$ cat config.mk
export PLATFORM = asap7
export DESIGN_NAME = telemetry_deframer
export DESIGN_NICKNAME = d
export VERILOG_FILES = /design/src/rtl/telemetry_deframer.sv
export SDC_FILE = /design/constraint.sdc
export NUM_CORES = 1
export LEC_CHECK = 0
export ABC_CLOCK_PERIOD_IN_PS = 550
export BUFFER_PORTS_ARGS = -buffer_cell BUFx2_ASAP7_75t_R
export CELL_PAD_IN_SITES_DETAIL_PLACEMENT = 0
export CELL_PAD_IN_SITES_GLOBAL_PLACEMENT = 1
export CORE_ASPECT_RATIO = 0.7
export CORE_UTILIZATION = 45
export CORNER = TC
export DETAILED_ROUTE_END_ITERATION = 6
export MAX_ROUTING_LAYER = M5
export PLACE_DENSITY = 0.73
export SETUP_SLACK_MARGIN = 15.0
export SLEW_MARGIN = 0
export SYNTH_ARGS = -nofsm -noshare
export SYNTH_HDL_FRONTEND = slang
export SYNTH_SLANG_ARGS = --single-unit
export TNS_END_PERCENT = 100
$ cat constraint.sdc
# times in ps, capacitances in fF
create_clock -name clk -period 550 [get_ports clk]
set_clock_uncertainty 15 [all_clocks]
set_input_delay 27.5 -clock clk [delete_from_list [all_inputs] [get_ports clk]]
set_output_delay 27.5 -clock clk [all_outputs]
set_load 2 [all_outputs]
$ cat src/rtl/telemetry_deframer.sv
// telemetry_deframer: hunts for a sync byte in the UART byte stream, assembles an
// 8-byte checksummed payload into four 16-bit fields and drops stalled packets.
`timescale 1ns/1ps
module telemetry_deframer #(
    parameter logic [7:0] SYNC_BYTE      = 8'hA5,
    parameter int         TIMEOUT_CYCLES = 208_333
) (
    input  logic        clk,
    input  logic        rst,
    input  logic [7:0]  rx_data,
    input  logic        rx_busy,
    output logic [15:0] cpu_freq_mhz,
    output logic [15:0] disk_speed_mbps,
    output logic [15:0] memory_usage,
    output logic [15:0] temperature_c,
    output logic        compute_enable,
    output logic        checksum_error,
    output logic        timeout_error,
    output logic [15:0] packet_count,
    output logic        in_packet
);
    localparam int TW = $clog2(TIMEOUT_CYCLES);
    localparam logic [TW-1:0] T_LAST = TW'(TIMEOUT_CYCLES - 1);

    typedef enum logic [1:0] {HUNT, PAYLOAD, CHECK} state_t;

    state_t        state, state_n;
    logic          prev_busy, strobe, timeout, good, bad;
    logic [2:0]    idx;
    logic [7:0]    sum;
    logic [TW-1:0] timer;
    logic [7:0]    shadow [8];

    // a completed byte is signalled by the falling edge of the receiver busy flag
    assign strobe    = prev_busy & ~rx_busy;
    assign in_packet = state != HUNT;

    always_ff @(posedge clk or negedge rst) begin
        if (!rst) state <= HUNT;
        else      state <= state_n;
    end

    always_comb begin
        state_n = state;
        timeout = state != HUNT && !strobe && timer == T_LAST;
        good    = state == CHECK && strobe && rx_data == sum;
        bad     = state == CHECK && strobe && rx_data != sum;
        case (state)
            HUNT:    state_n = strobe && rx_data == SYNC_BYTE ? PAYLOAD : HUNT;
            PAYLOAD: state_n = strobe && idx == 3'd7 ? CHECK : PAYLOAD;
            CHECK:   state_n = strobe ? HUNT : CHECK;
            default: state_n = HUNT;
        endcase
        if (timeout) state_n = HUNT;
    end

    // idx and sum sit at zero while hunting, so a sync byte starts from a clean slate
    always_ff @(posedge clk or negedge rst) begin
        if (!rst) begin
            prev_busy <= 1'b0;
            idx       <= '0;
            sum       <= '0;
            timer     <= '0;
            shadow    <= '{default: '0};
        end else begin
            prev_busy <= rx_busy;
            timer     <= state == HUNT || strobe || timeout ? '0 : timer + TW'(1);
            if (state == HUNT || timeout) begin
                idx <= '0;
                sum <= '0;
            end else if (state == PAYLOAD && strobe) begin
                shadow[idx] <= rx_data;
                sum         <= sum + rx_data;
                idx         <= idx + 3'd1;
            end
        end
    end

    always_ff @(posedge clk or negedge rst) begin
        if (!rst) begin
            cpu_freq_mhz    <= '0;
            disk_speed_mbps <= '0;
            memory_usage    <= '0;
            temperature_c   <= '0;
            compute_enable  <= 1'b0;
            checksum_error  <= 1'b0;
            timeout_error   <= 1'b0;
            packet_count    <= '0;
        end else begin
            compute_enable <= good;
            checksum_error <= bad;
            timeout_error  <= timeout;
            if (good) begin
                cpu_freq_mhz    <= {shadow[1], shadow[0]};
                disk_speed_mbps <= {shadow[3], shadow[2]};
                memory_usage    <= {shadow[5], shadow[4]};
                temperature_c   <= {shadow[7], shadow[6]};
                packet_count    <= packet_count + 16'd1;
            end
        end
    end
endmodule

==> impl_metrics.json, run 1 <==
{
  "ys_warn_count": 1,
  "die-area_um2": 343,
  "synth_comb_area_leader": "simple AND/OR/NAND/NOR gates",
  "min_period_over_period": 0.823,
  "outcome": "finished clean",
  "avgViaCountPerCell": 6.54,
  "cts_tree": "built",
  "cts_root_buffer": "BUFx4",
  "synth_compound_area_frac": 0.142,
  "area_delta_synth_final_pct": 18.4,
  "antenna-diode-count": 0,
  "pwr_density_cell_mw_per_mm2": 4600,
  "syn_area_um2": 123,
  "fin_tns_setup_ps": 0,
  "drc": 0,
  "crit_path_end_kind": "flip-flop",
  "synthAdderAreaFrac": 0.00702,
  "worstMarginPinSlew_ps": 265,
  "grt_pass1_wl_mm": 3.59,
  "synth-xor-area-share": 0.0436,
  "synth_cell_types": 29,
  "numCtsBuffers": 17,
  "max_stage_delay_ps": 73,
  "clock_path_buffers": 2,
  "grt_pass1_vias": 6936,
  "required_ps": 601,
  "crit_arrival_ps": 503,
  "start_util": 0.462,
  "leakage_nw": 111,
  "hold_class": "in2reg",
  "die_y_um": 15.8,
  "r2r_slack_ps": 98,
  "htreeDepth": 4,
  "cts.clk_slew.worst_paths_ps": 17,
  "maxCapViolCount": 0,
  "synthSimpleGateAreaFrac": 0.186,
  "timing.hold.ws_ps": 4.41,
  "finalSetupViolCount": 0,
  "wl_m2_mm": 1.04,
  "portBuffers": 94,
  "synth_seq_cells": 179,
  "cp_slowest_cell": "DFFASRHQNx1",
  "dr.pass1.iters": 4,
  "core_um2": 265,
  "dpl.hpwl_mm": 1.52,
  "grtUsageTotal": 0.107,
  "path_max_fanout": 47,
  "worstPathCellList": "XNOR2x2 > OR4x1 > OR3x1 > INVx4 > BUFx10 > OA21x2",
  "wl_per_cell_um": 1.91,
  "drt_wl_total_mm": 2.27,
  "overflow": 0,
  "hold_viol": 0,
  "syn_area_per_cell_um2": 0.154,
  "clock_latency_ps": 87,
  "peakVddDrop_v": 0.00196,
  "clock_sinks": 179,
  "ant_nets": 0,
  "io_pins": 95,
  "worstSetupStartpointType": "flip-flop",
  "wl_m3_mm": 1.00,
  "initialDrtViolationCount": 248,
  "drive_above_1_share": 0.305,
  "relSlewSlack": 0.173,
  "seq_area_frac_synth": 0.554,
  "syn_inst": 796,
  "final_cell_mix": "179 x DFFASRHQNx1, 179 x TIEHIx1, 121 x BUFx2",
  "rows": 50,
  "dr_total_vias": 7752,
  "maxSlewViolCount": 0,
  "period_minus_slack_ps": 452,
  "grt_max_degree": 144,
  "place.gp.congestion": 0.576,
  "chipWidth_um": 21.7,
  "fmax_mhz": 2210,
  "cts-resized-gates": 0,
  "final_net_count": 1085,
  "worstSetupPathType": "reg2reg",
  "wl_m4_um": 175,
  "rsz0062_at_grt": "no"
}
-- metrics by stage --
stage,power (W),util,std cells,worst slack [ps],area (µm²)
final,0.000667,0.547,1185,97.6,145
after global routing,0.000687,0.547,1185,86.1,145
after CTS,0.000671,0.545,1183,105,145
after detailed placement,0.000348,0.518,1127,106,137
after global placement,0.000348,0.518,1127,107,137
after floorplan,0.000333,-,974,142,130
-- flip-flops by register name (all words and copies together) (netlist names) --
signal and count:
shadow 64, state 2, timer 18, sum 8
memory_usage 16, cpu_freq_mhz 16, disk_speed_mbps 16, timeout_error 1
temperature_c 16, idx 3, prev_busy 1, packet_count 16
compute_enable 1, checksum_error 1
-- layer usage --
metal | up-vias | part of all wire | track usage
M5 | 0 | 0.023 | 0.0165
M1 | 2905 | - | -
M6 | 0 | 0 | -
M2 | 4395 | 0.46 | 0.220
M4 | 70 | 0.077 | 0.0252
M7 | - | 0 | -
M3 | 382 | 0.44 | 0.144
-- critical path: cells and delay by family (launching register included) --
kind                      cells  cell delay (ps)
xor gates and xnor gates      1               43
DFF                           1               73
buffers and inverters         2              125
AOI/OAI and AO/OA             1               31
and+or+nand+nor               2              108
-- cell usage after synthesis --
cell,number,share of area
AO31x2,4,0.0076
FAx1,1,0.0017
NAND3x1,1,0.0013
OR5x1,6,0.0057
OR4x1,8,0.0067
AND4x1,11,0.0092
AND2x2,10,0.0071
AO22x1,2,0.0021
OR2x2,15,0.011
NOR2x1,38,0.027
MAJx2,5,0.0054
AO21x1,41,0.029
BUFx2,44,0.026
DFFASRHQNx1,179,0.55
AND3x1,25,0.018
XNOR2x2,26,0.034
NAND2x1,118,0.084
XNOR2x1,3,0.0043
OA22x2,1,0.0012
INVx1,110,0.039
XOR2x2,4,0.0052
TIEHIx1,1,0.00036
AND5x1,3,0.0029
AO221x1,3,0.0036
OR3x1,18,0.013
OA21x2,104,0.087
OAI21x1,9,0.0086
BUFx3,3,0.0021
OA211x2,3,0.0029
-- worst paths after layout --
check / start / depth (start not counted) / to
worst max-delay path: sum[4] / 6 / cpu_freq_mhz[13]
worst min-delay path: rx_data[3] / 4 / shadow[59]
worst max register to register: sum[4] / 6 / cpu_freq_mhz[13]
worst min register to register: packet_count[15] / 2 / packet_count[15]
max in group asynchronous: rst / 7 / memory_usage[7]
min in group asynchronous: rst / 6 / timer[11]
-- repair_timing --
| action | CTS | global route |
|---|---|---|
| setup buffers | 0 | 0 |
| endpoints found under the hold margin | 247 | 36 |
| hold buffers | 25 | 1 |
| endpoints found under the setup margin | 0 | 0 |
-- cells by family after synthesis --
| logic type | count (synthesis) |
|---|---|
| AO/OA/AOI/OAI | 167 |
| XOR/XNOR | 33 |
| adder cells (fa/ha/maj) | 6 |
| buffers and inverters | 157 |
| flip-flops | 179 |
| other | 1 |
| AND/OR/NAND/NOR | 253 |
-- area by class of cell --
class,count,area (µm²)
tap,100,2.92
fill,1435,120
tie,179,7.83
multi-input combinational,459,46.3
clock buffer,26,4.80
timing repair buffer,127,10.0
inverter,110,4.86
clock inverter,5,0.467
sequential,179,67.9
-- where the power goes --
part / leakage, nW / switching, W / internal (W)
Clock: 7.54 / 0.000140 / 0.000181
Combinational: 74.4 / 0.0000372 / 0.0000272
Sequential: 29.4 / 0.0000104 / 0.000271
No activity file was read; power rests on OpenSTA's default activity.
==> run 2: changes to the inputs <==
--- a/config.mk
+++ b/config.mk
@@ -5,7 +5,7 @@
 export SDC_FILE = /design/constraint.sdc
 export NUM_CORES = 1
 export LEC_CHECK = 0
-export ABC_CLOCK_PERIOD_IN_PS = 550
+export ABC_CLOCK_PERIOD_IN_PS = 440
 export BUFFER_PORTS_ARGS = -buffer_cell BUFx2_ASAP7_75t_R
 export CELL_PAD_IN_SITES_DETAIL_PLACEMENT = 0
 export CELL_PAD_IN_SITES_GLOBAL_PLACEMENT = 1
==> constraint.sdc (replaced) <==
# times in ps, capacitances in fF
create_clock -name clk -period 440 [get_ports clk]
set_clock_uncertainty 15 [all_clocks]
set_input_delay 22 -clock clk [delete_from_list [all_inputs] [get_ports clk]]
set_output_delay 22 -clock clk [all_outputs]
set_load 2 [all_outputs]
==> run 2 against run 1 <==
Sequential cell count did not move. Register-to-register slack got worse by 59 ps. Maximum frequency grew 13%. Critical endpoint is now timer[17]. Clock-buffer cell count is 3 lower. Worst hold slack got worse by 1.3 ps. First-iteration DRC count grew 3.2%.
==> impl_metrics.json, run 2 (synthesized netlist as in run 1, its figures left out) <==
{
  "fin_cells": 1206,
  "die-area_um2": 343,
  "path_max_fanout": 5,
  "cts_root_buffer": "BUFx4",
  "wl_m4_um": 173,
  "largest-register": "shadow",
  "fmax_mhz": 2490,
  "clock_path_buffers": 2,
  "fill_cells": 1456,
  "wl_m2_mm": 1.06,
  "portBuffers": 94,
  "ant_nets": 0,
  "die_y_um": 15.8,
  "wl_per_cell_um": 1.93,
  "worstSetupPathType": "reg2reg",
  "grt_max_degree": 76,
  "clock_latency_ps": 87,
  "antenna-diode-count": 0,
  "postCtsSetupBuffers": 0,
  "cts_tree": "built",
  "grtUsageTotal": 0.110,
  "place_ws_ps": 40.7,
  "clock_sinks": 179,
  "period_minus_slack_ps": 401,
  "use_m2": 0.224,
  "drive_above_1_share": 0.318,
  "largest_registers": "shadow x64, timer x18",
  "start_util": 0.462,
  "numCtsBuffers": 17,
  "dr.pass1.iters": 3,
  "design_area_um2": 147,
  "m3_usage": 0.151,
  "finalSetupViolCount": 0,
  "crit_arrival_ps": 454,
  "chipWidth_um": 21.7,
  "dp.cells": 1149,
  "cts_hold_buf": 26,
  "maxCapViolCount": 0,
  "rows": 50,
  "maxSlewViolCount": 0,
  "rsz0062_at_grt": "no",
  "cts.clk_slew.worst_paths_ps": 18,
  "leakage_nw": 114,
  "fin_ws_ps": 38.8,
  "initialDrtViolationCount": 256,
  "htreeDepth": 4,
  "worstSetupStartpointType": "flip-flop",
  "reg2reg_from": "timer[3]",
  "min_period_over_period": 0.912,
  "grtUsagem4": 0.0234,
  "worstMarginPinSlew_ps": 161,
  "place.gp.congestion": 0.597,
  "grt_most_used_layer": "M2",
  "grt_pass1_wl_mm": 3.71,
  "drc": 0,
  "grt_pass1_vias": 7081,
  "core_um2": 265,
  "fin_tns_setup_ps": 0,
  "hp-start": "rx_data[5]",
  "dr_total_vias": 7950,
  "io_pins": 95,
  "area_delta_synth_final_pct": 20.1,
  "hold_viol": 0,
  "wl_m3_mm": 1.04,
  "crit_path_end_kind": "flip-flop",
  "drt_wl_total_mm": 2.33,
  "hold_class": "in2reg",
  "final_cell_mix": "179 x DFFASRHQNx1, 179 x TIEHIx1, 121 x BUFx2",
  "overflow": 0,
  "pwr_density_cell_mw_per_mm2": 5610,
  "critPathLaunch": "timer[3]",
  "final_net_count": 1106,
  "relSlewSlack": 0.496,
  "outcome": "finished clean",
  "required_ps": 492,
  "peakVddDrop_v": 0.00264,
  "avgViaCountPerCell": 6.59,
  "largest_reg_flops": 64,
  "timing.hold.ws_ps": 3.15,
  "place_area_um2": 139,
  "dpl.hpwl_mm": 1.56
}
==> run 2: cell types whose count changed in the layout (fill, tap and decap cells not counted), moves of 2 or more <==
cell,delta
BUFx8,-4
BUFx3,+19
CKINVDCx5p33,+2
BUFx6f,+5
==> run 2: final cells by class <==
cell class / instances / area (µm²) / share of cell area
multi-input combinational: 459 / 46.3 / 0.315
tie: 179 / 7.83 / 0.0532
clock buffer: 23 / 4.20 / 0.0285
clock inverter: 8 / 1.41 / 0.00962
sequential: 179 / 67.9 / 0.461
timing repair buffer: 148 / 11.7 / 0.0795
tap: 100 / 2.92 / 0.0198
inverter: 110 / 4.86 / 0.0330
==> run 2: per-stage QoR <==
stage	utilization	total power [W]
floorplan	-	0.000416
global placement	0.526	0.000438
detailed placement	0.526	0.000439
CTS	0.554	0.000830
global route	0.554	0.000851
finish	0.554	0.000826
==> run 2: report_power, final <==
group	switching (W)	internal, W
logic	0.0000491	0.0000359
clock network	0.000186	0.000204
registers	0.0000113	0.000338
total	0.000247	0.000579
==> run 2: worst paths after layout <==
path	end	slack [ps]	cells after the start
max	timer[17]	39	7
min	shadow[53]	3	4
max reg2reg	timer[17]	39	7
min reg2reg	packet_count[15]	50	2
max in group asynchronous	shadow[27]	317	7
min in group asynchronous	timer[6]	7	6
==> run 2: critical path, stage by stage, from the launching register on <==
cell and delay, ps:
DFFASRHQNx1 78, OR5x1 54, OR5x1 63, OR4x1 52, OR2x2 34, OR3x1 35, XNOR2x2 31, AND2x2 19
==> run 2: metal layers <==
metal	share of wire	up-vias
M2	0.45	4539
M3	0.44	387
M4	0.074	76
M1	-	2948
M7	0	-
M5	0.027	0
M6	0	0
==> run 3: changes to the inputs <==
--- a/config.mk
+++ b/config.mk
@@ -10,11 +10,11 @@
 export CELL_PAD_IN_SITES_DETAIL_PLACEMENT = 0
 export CELL_PAD_IN_SITES_GLOBAL_PLACEMENT = 1
 export CORE_ASPECT_RATIO = 0.7
-export CORE_UTILIZATION = 45
+export CORE_UTILIZATION = 30
 export CORNER = TC
 export DETAILED_ROUTE_END_ITERATION = 6
 export MAX_ROUTING_LAYER = M5
-export PLACE_DENSITY = 0.73
+export PLACE_DENSITY = 0.52
 export SETUP_SLACK_MARGIN = 15.0
 export SLEW_MARGIN = 0
 export SYNTH_ARGS = -nofsm -noshare
==> run 3 against run 2 <==
Die area rose by 44%. Wire length up 10%. Critical path type unchanged. Largest cell class unchanged. Critical endpoint is now packet_count[15]. Register-to-register slack is essentially flat. First-iteration DRC count is 30% lower. Cell count grew 1.7%.
==> impl_metrics.json, run 3 (synthesized netlist as in run 1, its figures left out) <==
{
  "outcome": "finished clean",
  "avgViaCountPerCell": 6.35,
  "dr_total_vias": 7786,
  "drive_above_1_share": 0.316,
  "pwr_density_cell_mw_per_mm2": 6440,
  "place_area_um2": 141,
  "crit_path_end_kind": "flip-flop",
  "maxSlewViolCount": 0,
  "drc": 0,
  "wl_m4_um": 129,
  "ant_nets": 0,
  "peakVddDrop_v": 0.00333,
  "fin_ws_ps": 37.9,
  "core_um2": 403,
  "area_delta_synth_final_pct": 22.2,
  "dpl.hpwl_mm": 1.73,
  "htreeDepth": 4,
  "min_period_over_period": 0.914,
  "multi_input_area_um2": 46.3,
  "seq_power_share": 0.364,
  "clock_sinks": 179,
  "wl_per_cell_um": 2.10,
  "chipWidth_um": 26.2,
  "clkPwrFrac": 0.548,
  "path_max_fanout": 4,
  "cts_root_buffer": "BUFx8",
  "leakage_nw": 118,
  "sw_frac_of_total": 0.280,
  "worstMarginPinSlew_ps": 181,
  "final_net_count": 1102,
  "rsz0062_at_grt": "no",
  "portBuffers": 94,
  "crit_buf_inv": 0,
  "hold_class": "in2reg",
  "wl_m3_mm": 1.15,
  "grt_pass1_vias": 7165,
  "critPathLaunch": "sum[7]",
  "reg2reg_from": "sum[7]",
  "clock_path_buffers": 2,
  "initialDrtViolationCount": 180,
  "final_cell_mix": "179 x DFFASRHQNx1, 179 x TIEHIx1, 118 x NAND2x1",
  "path_depth": 7,
  "design_area_um2": 150,
  "finalSetupViolCount": 0,
  "worst_r2r_path_depth": 7,
  "crit_arrival_ps": 446,
  "grt_max_degree": 57,
  "rows": 62,
  "regArea_um2": 67.9,
  "worstSetupPathType": "reg2reg",
  "dr.pass1.iters": 3,
  "place.gp.congestion": 0.558,
  "wl_m2_mm": 1.25,
  "overflow": 0,
  "clock_latency_ps": 82,
  "antenna-diode-count": 0,
  "io_pins": 95,
  "maxCapViolCount": 0,
  "cp_slowest_cell": "DFFASRHQNx1",
  "comb_power_share": 0.087,
  "intPower_w": 0.000694,
  "period_minus_slack_ps": 402,
  "largest_registers": "shadow x64, timer x18",
  "fin_tns_setup_ps": 0,
  "critPathCapture": "packet_count[15]",
  "required_ps": 484,
  "largest_reg_flops": 64,
  "grtUsageTotal": 0.0851,
  "worstSetupStartpointType": "flip-flop",
  "r2r_slack_ps": 38,
  "start_util": 0.304,
  "fill_cells": 2007,
  "hold_viol": 0,
  "place_ws_ps": 36.7,
  "die-area_um2": 494,
  "relSlewSlack": 0.435,
  "numCtsBuffers": 17,
  "reg2reg_to": "packet_count[15]",
  "cts.clk_slew.worst_paths_ps": 14,
  "drt_wl_total_mm": 2.57,
  "worstPathCellList": "XNOR2x2 > OR4x1 > OR3x1 > OR5x1 > OR5x1 > OR3x1 > XNOR2x1",
  "switching_power_w": 0.000270,
  "cts_tree": "built",
  "largest-register": "shadow",
  "max_stage_delay_ps": 67,
  "grt_pass1_wl_mm": 4.02,
  "fmax_mhz": 2490,
  "die_y_um": 18.9,
  "path_delay_family": "simple AND/OR/NAND/NOR gates"
}
[run 3: timing repair]
action,4_1_cts,5_1_grt
hold endpoints to repair,124,0
endpoints found under the setup margin,0,0
setup buffers,0,0
hold buffers,18,0
[run 3: area by class of cell]
class | count | area share
clock buffer | 25 | 0.0438
clock inverter | 7 | 0.00750
inverter | 110 | 0.0324
multi-input combinational | 459 | 0.309
sequential | 179 | 0.453
tap | 124 | 0.0242
tie | 179 | 0.0523
timing repair buffer | 144 | 0.0770
[run 3: how the worst min path moves through the flow]
stage | start | slack (ps) | cells past startpoint | endpoint
floorplan | rst | -14 | 0 | checksum_error
global placement | rx_busy | 18 | 1 | prev_busy
detailed placement | rx_busy | 19 | 1 | prev_busy
CTS | rx_busy | 1 | 5 | prev_busy
global route | rx_busy | 3 | 5 | prev_busy
finish | rx_data[6] | 3 | 4 | shadow[62]
[run 3: per-stage QoR]
stage | power [W] | cells | hold slack (ps) | utilization
final | 0.000964 | 1227 | 2.62 | 0.371
after global placement | 0.000441 | 1177 | 18.4 | 0.349
after floorplan | 0.000416 | 974 | -14.2 | -
after global routing | 0.000995 | 1227 | 2.98 | 0.371
after CTS | 0.000974 | 1227 | 1.48 | 0.371
after detailed placement | 0.000440 | 1177 | 18.7 | 0.349
[run 3: power groups by stage]
stage	logic, W	clock network (W)	registers (W)
2_1_floorplan	0.0000580	0	0.000358
4_1_cts	0.0000849	0.000537	0.000352
3_5_place_dp	0.0000817	0	0.000359
3_3_place_gp	0.0000817	0	0.000359
6_report	0.0000842	0.000528	0.000351
5_1_grt	0.0000904	0.000553	0.000352
[run 3: metal layers]
| metal | track usage | part of all wire | up-vias |
|---|---|---|---|
| M7 | - | 0 | - |
| M6 | - | 0 | 0 |
| M5 | 0.0124 | 0.019 | 0 |
| M4 | 0.0209 | 0.050 | 77 |
| M3 | 0.116 | 0.45 | 280 |
| M2 | 0.174 | 0.48 | 4486 |
| M1 | - | - | 2943 |
[run 3: tightest hold or removal path, delay by kind of cell]
family / cells / cell delay (ps)
compound gates: 1 / 26
buf+inv: 3 / 63
